### src/rtl/spi_memory_responder.sv
// Serves core load/store requests from a 23LC512-style SPI RAM (mode 0, 16-bit address).
// One SPI frame per access: opcode, address, then 1/2/4 data bytes, little-endian.
module spi_memory_responder #(
  parameter int CLK_DIV = 1
) (
  input  logic        clk,
  input  logic        rst_n,
  input  logic        memory_read,
  input  logic        memory_write,
  input  logic [2:0]  option,
  input  logic [31:0] address,
  input  logic [31:0] write_data,
  output logic [31:0] read_data,
  output logic        memory_response,
  output logic        spi_cs_n,
  output logic        spi_sck,
  output logic        spi_mosi,
  input  logic        spi_miso
);

  localparam int DW = (CLK_DIV > 1) ? $clog2(CLK_DIV) : 1;
  localparam logic [DW-1:0] DIV_LAST = DW'(CLK_DIV - 1);

  typedef enum logic [1:0] {IDLE, SHIFT, DONE, GAP} state_t;

  state_t        state;
  logic [DW-1:0] div_cnt;
  logic [5:0]    bit_cnt;
  logic [5:0]    last_bit;
  logic [55:0]   tx_sr;
  logic [31:0]   rx_sr;
  logic [2:0]    opt_q;
  logic          is_read;

  logic          req;
  logic [7:0]    opcode;
  logic [55:0]   frame;
  logic [5:0]    frame_last;
  logic [31:0]   rd_value;
  logic          unused_addr_hi;

  assign unused_addr_hi = ^address[31:16];
  assign req    = memory_read | memory_write;
  assign opcode = memory_write ? 8'h02 : 8'h03;
  // Store bytes are pre-ordered so the whole frame shifts out MSB-first from one register.
  assign frame  = {opcode, address[15:0], write_data[7:0], write_data[15:8],
                   write_data[23:16], write_data[31:24]};

  always_comb begin
    frame_last = 6'd55;
    if (option[1:0] == 2'b00)      frame_last = 6'd31;
    else if (option[1:0] == 2'b01) frame_last = 6'd39;
  end

  // First received byte lands highest in rx_sr; reverse bytes to right-align little-endian.
  always_comb begin
    rd_value = {rx_sr[7:0], rx_sr[15:8], rx_sr[23:16], rx_sr[31:24]};
    case (opt_q[1:0])
      2'b00:   rd_value = {{24{~opt_q[2] & rx_sr[7]}}, rx_sr[7:0]};
      2'b01:   rd_value = {{16{~opt_q[2] & rx_sr[7]}}, rx_sr[7:0], rx_sr[15:8]};
      default: rd_value = {rx_sr[7:0], rx_sr[15:8], rx_sr[23:16], rx_sr[31:24]};
    endcase
  end

  always_ff @(posedge clk or negedge rst_n) begin
    if (!rst_n) begin
      state           <= IDLE;
      div_cnt         <= '0;
      bit_cnt         <= '0;
      last_bit        <= '0;
      tx_sr           <= '0;
      rx_sr           <= '0;
      opt_q           <= '0;
      is_read         <= 1'b0;
      read_data       <= '0;
      memory_response <= 1'b0;
      spi_cs_n        <= 1'b1;
      spi_sck         <= 1'b0;
      spi_mosi        <= 1'b0;
    end else begin
      memory_response <= 1'b0;
      case (state)
        IDLE: begin
          if (req) begin
            state    <= SHIFT;
            spi_cs_n <= 1'b0;
            spi_mosi <= frame[55];
            tx_sr    <= {frame[54:0], 1'b0};
            is_read  <= ~memory_write;
            opt_q    <= option;
            last_bit <= frame_last;
            bit_cnt  <= '0;
            div_cnt  <= '0;
          end
        end
        SHIFT: begin
          if (div_cnt != DIV_LAST) begin
            div_cnt <= div_cnt + 1'b1;
          end else begin
            div_cnt <= '0;
            if (!spi_sck) begin
              spi_sck <= 1'b1;
              rx_sr   <= {rx_sr[30:0], spi_miso};
            end else if (bit_cnt == last_bit) begin
              state           <= DONE;
              spi_sck         <= 1'b0;
              spi_cs_n        <= 1'b1;
              spi_mosi        <= 1'b0;
              memory_response <= 1'b1;
              if (is_read) read_data <= rd_value;
            end else begin
              spi_sck  <= 1'b0;
              spi_mosi <= tx_sr[55];
              tx_sr    <= {tx_sr[54:0], 1'b0};
              bit_cnt  <= bit_cnt + 6'd1;
            end
          end
        end
        DONE: state <= GAP;
        GAP:  state <= IDLE;
      endcase
    end
  end

endmodule
### config.mk
export PLATFORM = asap7
export DESIGN_NAME = spi_memory_responder
export DESIGN_NICKNAME = d
export VERILOG_FILES = /design/src/rtl/spi_memory_responder.sv
export SDC_FILE = /design/constraint.sdc
export NUM_CORES = 1
export LEC_CHECK = 0
export BUFFER_PORTS_ARGS = -buffer_cell BUFx4_ASAP7_75t_R
export CORE_ASPECT_RATIO = 0.6
export CORE_MARGIN = 1
export CORE_UTILIZATION = 61
export CORNER = BC
export DETAILED_ROUTE_END_ITERATION = 16
export PLACE_DENSITY = 0.85
export SLEW_MARGIN = 20
export SYNTH_ARGS = -nofsm -noshare
export SYNTH_HDL_FRONTEND = slang
export SYNTH_SLANG_ARGS = --single-unit
### constraint.sdc
# times in ps, capacitances in fF
create_clock -name clk -period 310 [get_ports clk]
set_input_delay 15.5 -clock clk [delete_from_list [all_inputs] [get_ports clk]]
set_output_delay 15.5 -clock clk [all_outputs]
set_load 1 [all_outputs]
==> flow_summary.toml, run 1 <==
[synthesis]
synth.area.top_cells = "DFFASRHQNx1 (50%), AOI21x1 (12%), OA21x2 (6.0%), AO21x1 (5.1%), NOR2x1 (4.0%)"
synth-seq-area-share_pct = 50.2
synth_warnings = 1
synth_top_area_share_pct = 50.2
synth_seq_cells = 139
synth_top_cell_by_area = "DFFASRHQNx1"
synth_area_per_cell_sq_um = 0.152
synth_common_cells = "DFFASRHQNx1 (139), AOI21x1 (107), INVx1 (63)"
async_flop_share_pct = 100
yosysUniqueCellTypes = 35
synth_most_common_cell = "DFFASRHQNx1"
syn_area_sq_um = 105
synth_ff_type = "DFFASRHQNx1"
netlist_instances = 690

[sta]
slew_violations = 0
maxSlewHeadroom_pct = 52.8
setup_violations = 0
rsz0062_at_grt = "no"
fin_tns_setup_ps = 0
worst_slack_ps = 51.7
hold_violations = 0
fin_skew_ps = 4.44
max_freq_mhz = 3870
period_minus_slack_ps = 258
worstMarginPinSlew_ps = 151
finalCritPeriodShare_pct = 83.3

[layout]
final_area_sq_um = 134
area_growth_pct = 27.8
fin_nets = 1096
diodes = 0
drive_gt1_share_pct = 37.0
finalCoreUtilization_pct = 79.6

[routing]
wl_per_cell_um = 1.97
initialDrtViolationCount = 212
drcViolationCount = 0
num_vias = 8022
viasPerCell = 7.22
drtPass1Iterations = 4
wl_mm = 2.18
antenna_left = 0

[floorplan]
fp.dieW_um = 18.9
dieArea_sq_um = 230
rows = 37
die_h_um = 12.2
core_area_sq_um = 168
start_util_pct = 62.3
ios = 108

[placed_design]
place.gp.congestion = 0.572
dp_hpwl_mm = 1.41
placed_area_sq_um = 120
port_buffers = 91
post-place-ws_ps = 65.6

[clock_tree]
ctsResizeCount = 0
clk_latency_ps = 63
cts.sinks = 139
cts.path.max_buffers = 2
cts-htree-levels = 4
tritoncts = "built"
cts.clk_slew.worst_paths_ps = 11
cts_buffers = 17
cts_root_buf = "BUFx4"

[grt]
grt_overflow = 0
gr-usage-all-layers_pct = 12.0
grt_max_degree = 57
grt_pass1_vias = 7362
grt_pass1_wl_mm = 3.59

[critical_path]
path_class = "reg -> reg"
worst_path_max_delay_cell = "DFFASRHQNx1"
crit_required_ps = 355
critPathArrivalTime_ps = 304
endpoint_kind = "flop"
critPathLaunchType = "flop"
max_stage_delay_ps = 50
critPathMaxFanout = 43
path_cells = "INVx1 > AND3x1 > NOR2x2 > BUFx6f > OA21x2 > AOI21x1"

[pwr]
seq_power_share_pct = 32.9
power_density_nw_per_um2 = 25500
leakagePower_nw = 70.2
swShare_pct = 39.6
p_int_w = 0.00206
ir_worst_vdd_mv = 8.97
p_clk_share_pct = 21.1
p_sw_w = 0.00135
combPwrFrac_pct = 46.0

[outcome]
outcome = "complete, no violations"

[worst_hold_path]
hold_class = "in -> reg"

[flow_run]
drv_cap = 0
## registers in the layout, indices dropped and copies added, names as in the netlist
| name | flops |
|---|---|
| spi_sck | 1 |
| bit_cnt | 6 |
| opt_q | 3 |
| tx_sr | 55 |
| last_bit | 4 |
| state | 2 |
| memory_response | 1 |
| is_read | 1 |
| spi_cs_n | 1 |
| spi_mosi | 1 |
| rx_sr | 32 |
| read_data | 32 |
## power groups by stage
stage,sequential [W],combinational (W),clock [W]
2_1_floorplan,0.00109,0.00140,0
3_3_place_gp,0.00113,0.00147,0
3_5_place_dp,0.00113,0.00149,0
4_1_cts,0.00112,0.00155,0.000723
5_1_grt,0.00114,0.00164,0.000747
6_report,0.00112,0.00157,0.000720
## cells by family (layout without fill, tap and decap cells)
group | count (synthesis) | count (layout) | synth area share, %
xor+xnor | 4 | 4 | 0.640
other cells | 1 | 139 | 0.0417
simple gates | 143 | 143 | 12.3
compound gates | 286 | 286 | 29.6
buf+inv | 117 | 326 | 7.10
flops | 139 | 139 | 50.2
## through the flow
| stage | std cells | power (W) | hold WS, ps |
|---|---|---|---|
| 6_report | 1111 | 0.00341 | 2.69 |
| 3_5_place_dp | 960 | 0.00263 | 37.0 |
| 2_1_floorplan | 828 | 0.00249 | -10.3 |
| 4_1_cts | 1111 | 0.00339 | 0.523 |
| 5_1_grt | 1111 | 0.00352 | 0.474 |
| 3_3_place_gp | 960 | 0.00259 | 37.1 |
## layout make-up
class	instances	area, sq um
flip-flops and latches	139	52.7
multi-input cells	433	44.7
fillers	746	34.3
repair buffers	230	20.1
tie cells	139	6.08
clock buffers	24	4.78
inverters	64	2.81
well taps	74	2.16
clock inverters	8	0.627
## critical path: cells and delay by family, from the launching register on
family / cells / cell delay [ps]
AND/OR/NAND/NOR: 2 / 75
buffers and inverters: 2 / 55
AO/OA/AOI/OAI: 2 / 39
flip-flops: 1 / 50
## layer usage
layer / global-route usage, % / vias up / wire, um
M1: - / 2894 / -
M3: 22.9 / 683 / 1050
M6: 0 / 0 / 0
M2: 29.5 / 4361 / 781
M5: 3.39 / 0 / 74
M7: 0 / - / 0
M4: 3.39 / 84 / 275
## what timing repair did
item                      in CTS  in global routing
hold buffers                 119                  0
setup buffers                  0                  0
hold endpoints to repair     132                  0
## path summary, 6_finish.rpt
| check | slack (ps) | to | start | cells after the start |
|---|---|---|---|---|
| worst min register to register | 38 | tx_sr[51]$_DFFE_PN0P_ | tx_sr[51]$_DFFE_PN0P_ | 1 |
| worst min-delay path | 3 | state[0]$_DFFE_PN0P_ | memory_write | 4 |
| worst max register to register | 52 | tx_sr[37]$_DFFE_PN0P_ | state[0]$_DFFE_PN0P_ | 6 |
| worst max-delay path | 52 | tx_sr[37]$_DFFE_PN0P_ | state[0]$_DFFE_PN0P_ | 6 |
| min in group asynchronous | 4 | spi_cs_n$_DFFE_PN1P_ | rst_n | 4 |
| max in group asynchronous | 237 | bit_cnt[0]$_DFFE_PN0P_ | rst_n | 5 |
## cell usage in the layout (no fill, tap or decap), types with 42 or more instances in the layout
| cell | n |
|---|---|
| AND3x1 | 42 |
| AO21x1 | 61 |
| AOI21x1 | 107 |
| BUFx2 | 120 |
| BUFx4 | 92 |
| DFFASRHQNx1 | 139 |
| INVx1 | 63 |
| NOR2x1 | 48 |
| OA21x2 | 62 |
| TIEHIx1 | 139 |
(Power assumes the default switching activity.)
==> run 2: changes to the inputs <==
Settings changed: CORE_UTILIZATION 61 to 53, PLACE_DENSITY 0.85 to 0.79.
Clock period 310 ps to 230 ps, I/O delays scaled along.
==> flow_summary.toml, run 2 (synthesis results as in run 1) <==
[critical_path]
critPathArrivalTime_ps = 273
path_buf_inv = 1
r2r_start = "bit_cnt[0]$_DFFE_PN0P_"
startpoint = "bit_cnt[0]$_DFFE_PN0P_"
path_class = "reg -> reg"
crit_required_ps = 279
critPathTopFamily = "compound AO/OA/AOI/OAI gates"
critPathLaunchType = "flop"
max_stage_delay_ps = 54
critPathMaxFanout = 61
path_cells = "AND3x1 > OA211x2 > AND3x2 > BUFx24 > OA31x2 > AO21x1"
endpoint_kind = "flop"
worst_path_max_delay_cell = "DFFASRHQNx1"

[routing]
num_vias = 7897
route.m3.wl_um = 948
wl_per_cell_um = 1.86
drcViolationCount = 0
initialDrtViolationCount = 218
wl_m2_um = 840
dr_wl_m4_um = 258
antenna_left = 0
viasPerCell = 6.97
wl_mm = 2.10
drtPass1Iterations = 3

[grt]
grt_overflow = 0
gr-usage-all-layers_pct = 10.1
grt_pass1_wl_mm = 3.45
grt_max_degree = 62
grt_pass1_vias = 7130

[clock_tree]
cts-htree-levels = 4
tritoncts = "built"
clk_latency_ps = 62
cts.clk_slew.worst_paths_ps = 12
cts.path.max_buffers = 2
cts_buffers = 17
cts.sinks = 139
cts_root_buf = "BUFx4"

[layout]
diodes = 0
regMostFlops = "tx_sr"
drive_gt1_share_pct = 38.1
largest_reg_flops = 55
area_growth_pct = 29.5
fin_nets = 1112
reg_top3 = "tx_sr x55, read_data x32, rx_sr x32"
layout_common_cells = "DFFASRHQNx1 (139), TIEHIx1 (139), BUFx2 (126), AOI21x1 (107), BUFx4 (92)"

[pwr]
seq_power_share_pct = 32.7
combPwrFrac_pct = 47.6
swShare_pct = 39.7
p_int_w = 0.00275
p_sw_w = 0.00181
ir_worst_vdd_mv = 12.4
p_clk_share_pct = 19.8
leakagePower_nw = 72.0
power_w = 0.00457
power_density_nw_per_um2 = 33600

[sta]
slew_violations = 0
maxSlewHeadroom_pct = 55.8
period_minus_slack_ps = 224
fin_skew_ps = 4.22
setup_violations = 0
rsz0062_at_grt = "no"
hold_violations = 0
max_freq_mhz = 4460
fin_tns_setup_ps = 0
finalCritPeriodShare_pct = 97.4
worstMarginPinSlew_ps = 141

[floorplan]
start_util_pct = 53.7
core_area_sq_um = 195
dieArea_sq_um = 260
fp.dieW_um = 20.2
ios = 108
die_h_um = 12.9
rows = 40

[placed_design]
dp_hpwl_mm = 1.38
port_buffers = 91
place.gp.congestion = 0.558

[flow_run]
drv_cap = 0

[worst_hold_path]
hp-start = "write_data[15]"
hold_class = "in -> reg"

[outcome]
outcome = "complete, no violations"
[run 2: through the flow]
step | setup WS (ps) | cell area [sq um] | cells | utilization, % | hold slack [ps]
3_3_place_gp | 11.6 | 122 | 977 | 62.3 | 23.7
2_1_floorplan | 21.4 | 111 | 828 | - | -14.3
3_5_place_dp | 10.6 | 122 | 977 | 62.3 | 23.7
5_1_grt | 4.82 | 136 | 1133 | 69.5 | 0.161
6_report | 5.96 | 136 | 1133 | 69.5 | 1.37
4_1_cts | 5.51 | 136 | 1131 | 69.4 | 0.0812
[run 2: final timing paths]
check,endpoint,slack [ps],cells past startpoint
setup / recovery,bit_cnt[1]$_DFFE_PN0P_,6,6
hold / removal,tx_sr[24]$_DFFE_PN0P_,1,6
setup reg to reg,bit_cnt[1]$_DFFE_PN0P_,6,6
hold reg to reg,tx_sr[49]$_DFFE_PN0P_,38,1
max in group asynchronous,spi_cs_n$_DFFE_PN1P_,133,5
min in group asynchronous,read_data[31]$_DFFE_PN0P_,10,5
[run 2: layout make-up]
cell class                 instances  area (sq um)
fill                             987          59.6
sequential                       139          52.7
multi-input combinational        433          44.8
timing repair buffer             246          22.2
tie                              139          6.08
clock buffer                      23          4.23
inverter                          64          2.81
tap                               80          2.33
clock inverter                     9         0.744
[run 2: power by group through the flow]
stage | Sequential [W] | Clock, W | Combinational (W)
2_1_floorplan | 0.00147 | 0 | 0.00189
4_1_cts | 0.00149 | 0.000910 | 0.00216
3_5_place_dp | 0.00151 | 0 | 0.00209
5_1_grt | 0.00151 | 0.000939 | 0.00227
3_3_place_gp | 0.00150 | 0 | 0.00207
6_report | 0.00149 | 0.000904 | 0.00217
[run 2: worst register-to-register path, stage by stage, from the launching register on]
cell,delay [ps]
DFFASRHQNx1,54
AND3x1,24
OA211x2,26
AND3x2,30
BUFx24,24
OA31x2,42
AO21x1,11
[run 2: what timing repair did]
item,in CTS,in global routing
setup buffers,0,1
setup endpoints to repair,0,12
hold buffers,122,1
endpoints found under the hold margin,95,1
resized for setup,0,1
[run 2: layer usage]
metal / vias to the layer above / track usage, % / share of wire [%]
M1: 2926 / - / -
M2: 4341 / 26.6 / 40
M3: 548 / 18.0 / 45
M4: 80 / 3.03 / 12
M5: 2 / 2.48 / 2.7
M6: 0 / 0 / 0
M7: - / 0 / 0
==> run 3: changes to the inputs <==
Settings changed: ABC_CLOCK_PERIOD_IN_PS set to 230, RECOVER_POWER set to 25.
==> flow_summary.toml, run 3 (synthesis results as in run 1) <==
[clock_tree]
cts.clk_slew.worst_paths_ps = 12
cts-htree-levels = 4
clk_latency_ps = 64
cts_buffers = 17
cts.path.max_buffers = 2
tritoncts = "built"
cts_root_buf = "BUFx4"
cts.sinks = 139

[routing]
initialDrtViolationCount = 220
drtPass1Iterations = 5
wl_mm = 2.11
num_vias = 7809
drcViolationCount = 0
antenna_left = 0
viasPerCell = 6.89
wl_per_cell_um = 1.86

[layout]
regMostFlops = "tx_sr"
area_growth_pct = 29.4
reg_top3 = "tx_sr x55, read_data x32, rx_sr x32"
drive_gt1_share_pct = 38.1
diodes = 0
fin_nets = 1112
n_fill_cell = 990
layout_common_cells = "DFFASRHQNx1 (139), TIEHIx1 (139), BUFx2 (130), AOI21x1 (107), BUFx4 (92)"
largest_reg_flops = 55

[sta]
setup_violations = 0
finalCritPeriodShare_pct = 96.9
worstMarginPinSlew_ps = 169
worst_slack_ps = 7.06
fin_tns_setup_ps = 0
rsz0062_at_grt = "no"
holdWs_ps = 1.31
hold_violations = 0
slew_violations = 0
maxSlewHeadroom_pct = 47.3
period_minus_slack_ps = 223
fin_skew_ps = 5.02
max_freq_mhz = 4490

[critical_path]
max_stage_delay_ps = 54
crit_required_ps = 279
critPathArrivalTime_ps = 272
worst_path_max_delay_cell = "DFFASRHQNx1"
critPathTopFamily = "compound AO/OA/AOI/OAI gates"
path_cells = "AND3x1 > OA211x2 > AND3x2 > BUFx24 > OA31x2 > AO21x1"
critPathLaunchType = "flop"
path_buf_inv = 1
path_class = "reg -> reg"
endpoint_kind = "flop"
critPathMaxFanout = 61
rrSetupSlack_ps = 7

[grt]
grt_pass1_vias = 7130
grt_max_degree = 62
gr-usage-all-layers_pct = 10.1
grt_overflow = 0
grt_pass1_wl_mm = 3.45

[outcome]
outcome = "complete, no violations"

[floorplan]
start_util_pct = 53.7
die_h_um = 12.9
dieArea_sq_um = 260
core_area_sq_um = 195
rows = 40
ios = 108
fp.dieW_um = 20.2

[placed_design]
dp_hpwl_mm = 1.38
post-place-ws_ps = 10.6
port_buffers = 91
place.gp.congestion = 0.558

[pwr]
ir_worst_vdd_mv = 12.4
leakagePower_nw = 71.9
power_w = 0.00457
power_density_nw_per_um2 = 33600

[flow_run]
drv_cap = 0

[worst_hold_path]
hold_class = "in -> reg"
## run 3: cell types whose count changed in the layout (fill, tap and decap cells not counted)
cell    previous run  this run
BUFx6f            13        12
BUFx3             18        15
BUFx2            126       130
## run 3: through the flow
step	cells	util, %	instance area, sq um
after global placement	977	62.3	122
after global routing	1133	69.5	136
after detailed placement	977	62.3	122
after CTS	1131	69.4	136
final	1133	69.5	136
after floorplan	828	-	111
## run 3: cell type report
type                       count  area, sq um  area share (%)
tie                          139         6.08            4.48
multi-input combinational    433         44.8            33.0
tap                           80         2.33            1.72
sequential                   139         52.7            38.8
inverter                      64         2.81            2.07
clock inverter                 9        0.744           0.548
clock buffer                  23         4.23            3.12
timing repair buffer         246         22.0            16.2
## run 3: layer usage
| metal | up-vias | share of wire [%] | wire, um | GRT usage (%) |
|---|---|---|---|---|
| M1 | 2926 | - | - | - |
| M2 | 4287 | 40 | 843 | 26.6 |
| M3 | 518 | 46 | 958 | 18.0 |
| M4 | 76 | 12 | 248 | 3.03 |
| M5 | 2 | 2.6 | 55 | 2.48 |
| M6 | 0 | 0 | 0 | 0 |
| M7 | - | 0 | 0 | 0 |
## run 3: tightest hold or removal path: cells and delay by family
kind,cells,cell delay (ps)
and+or+nand+nor,1,7
AOI/OAI and AO/OA,2,17
buffers and inverters,3,40
## run 3: where the power goes
group | internal (W) | total (W) | leakage [nW] | switching, W
clock | 0.000527 | 0.000903 | 4.48 | 0.000377
combinational | 0.000975 | 0.00217 | 51.1 | 0.00120
sequential | 0.00125 | 0.00149 | 16.3 | 0.000240
total | 0.00275 | 0.00457 | 71.9 | 0.00181
## run 3: path summary, 6_finish.rpt
kind	start	end	depth (start not counted)
min reg2reg	tx_sr[49]$_DFFE_PN0P_	tx_sr[49]$_DFFE_PN0P_	1
min in group asynchronous	rst_n	rx_sr[3]$_DFFE_PN0P_	5
min	write_data[15]	tx_sr[24]$_DFFE_PN0P_	6
max in group asynchronous	rst_n	spi_cs_n$_DFFE_PN1P_	5
max	bit_cnt[0]$_DFFE_PN0P_	bit_cnt[1]$_DFFE_PN0P_	6
max reg2reg	bit_cnt[0]$_DFFE_PN0P_	bit_cnt[1]$_DFFE_PN0P_	6
## run 3: repair_timing
| action | in CTS | in global routing |
|---|---|---|
| hold buffers | 122 | 1 |
| setup buffers | 0 | 1 |
| endpoints found under the hold margin | 95 | 1 |
| setup endpoints to repair | 0 | 12 |
| resized for setup | 0 | 1 |
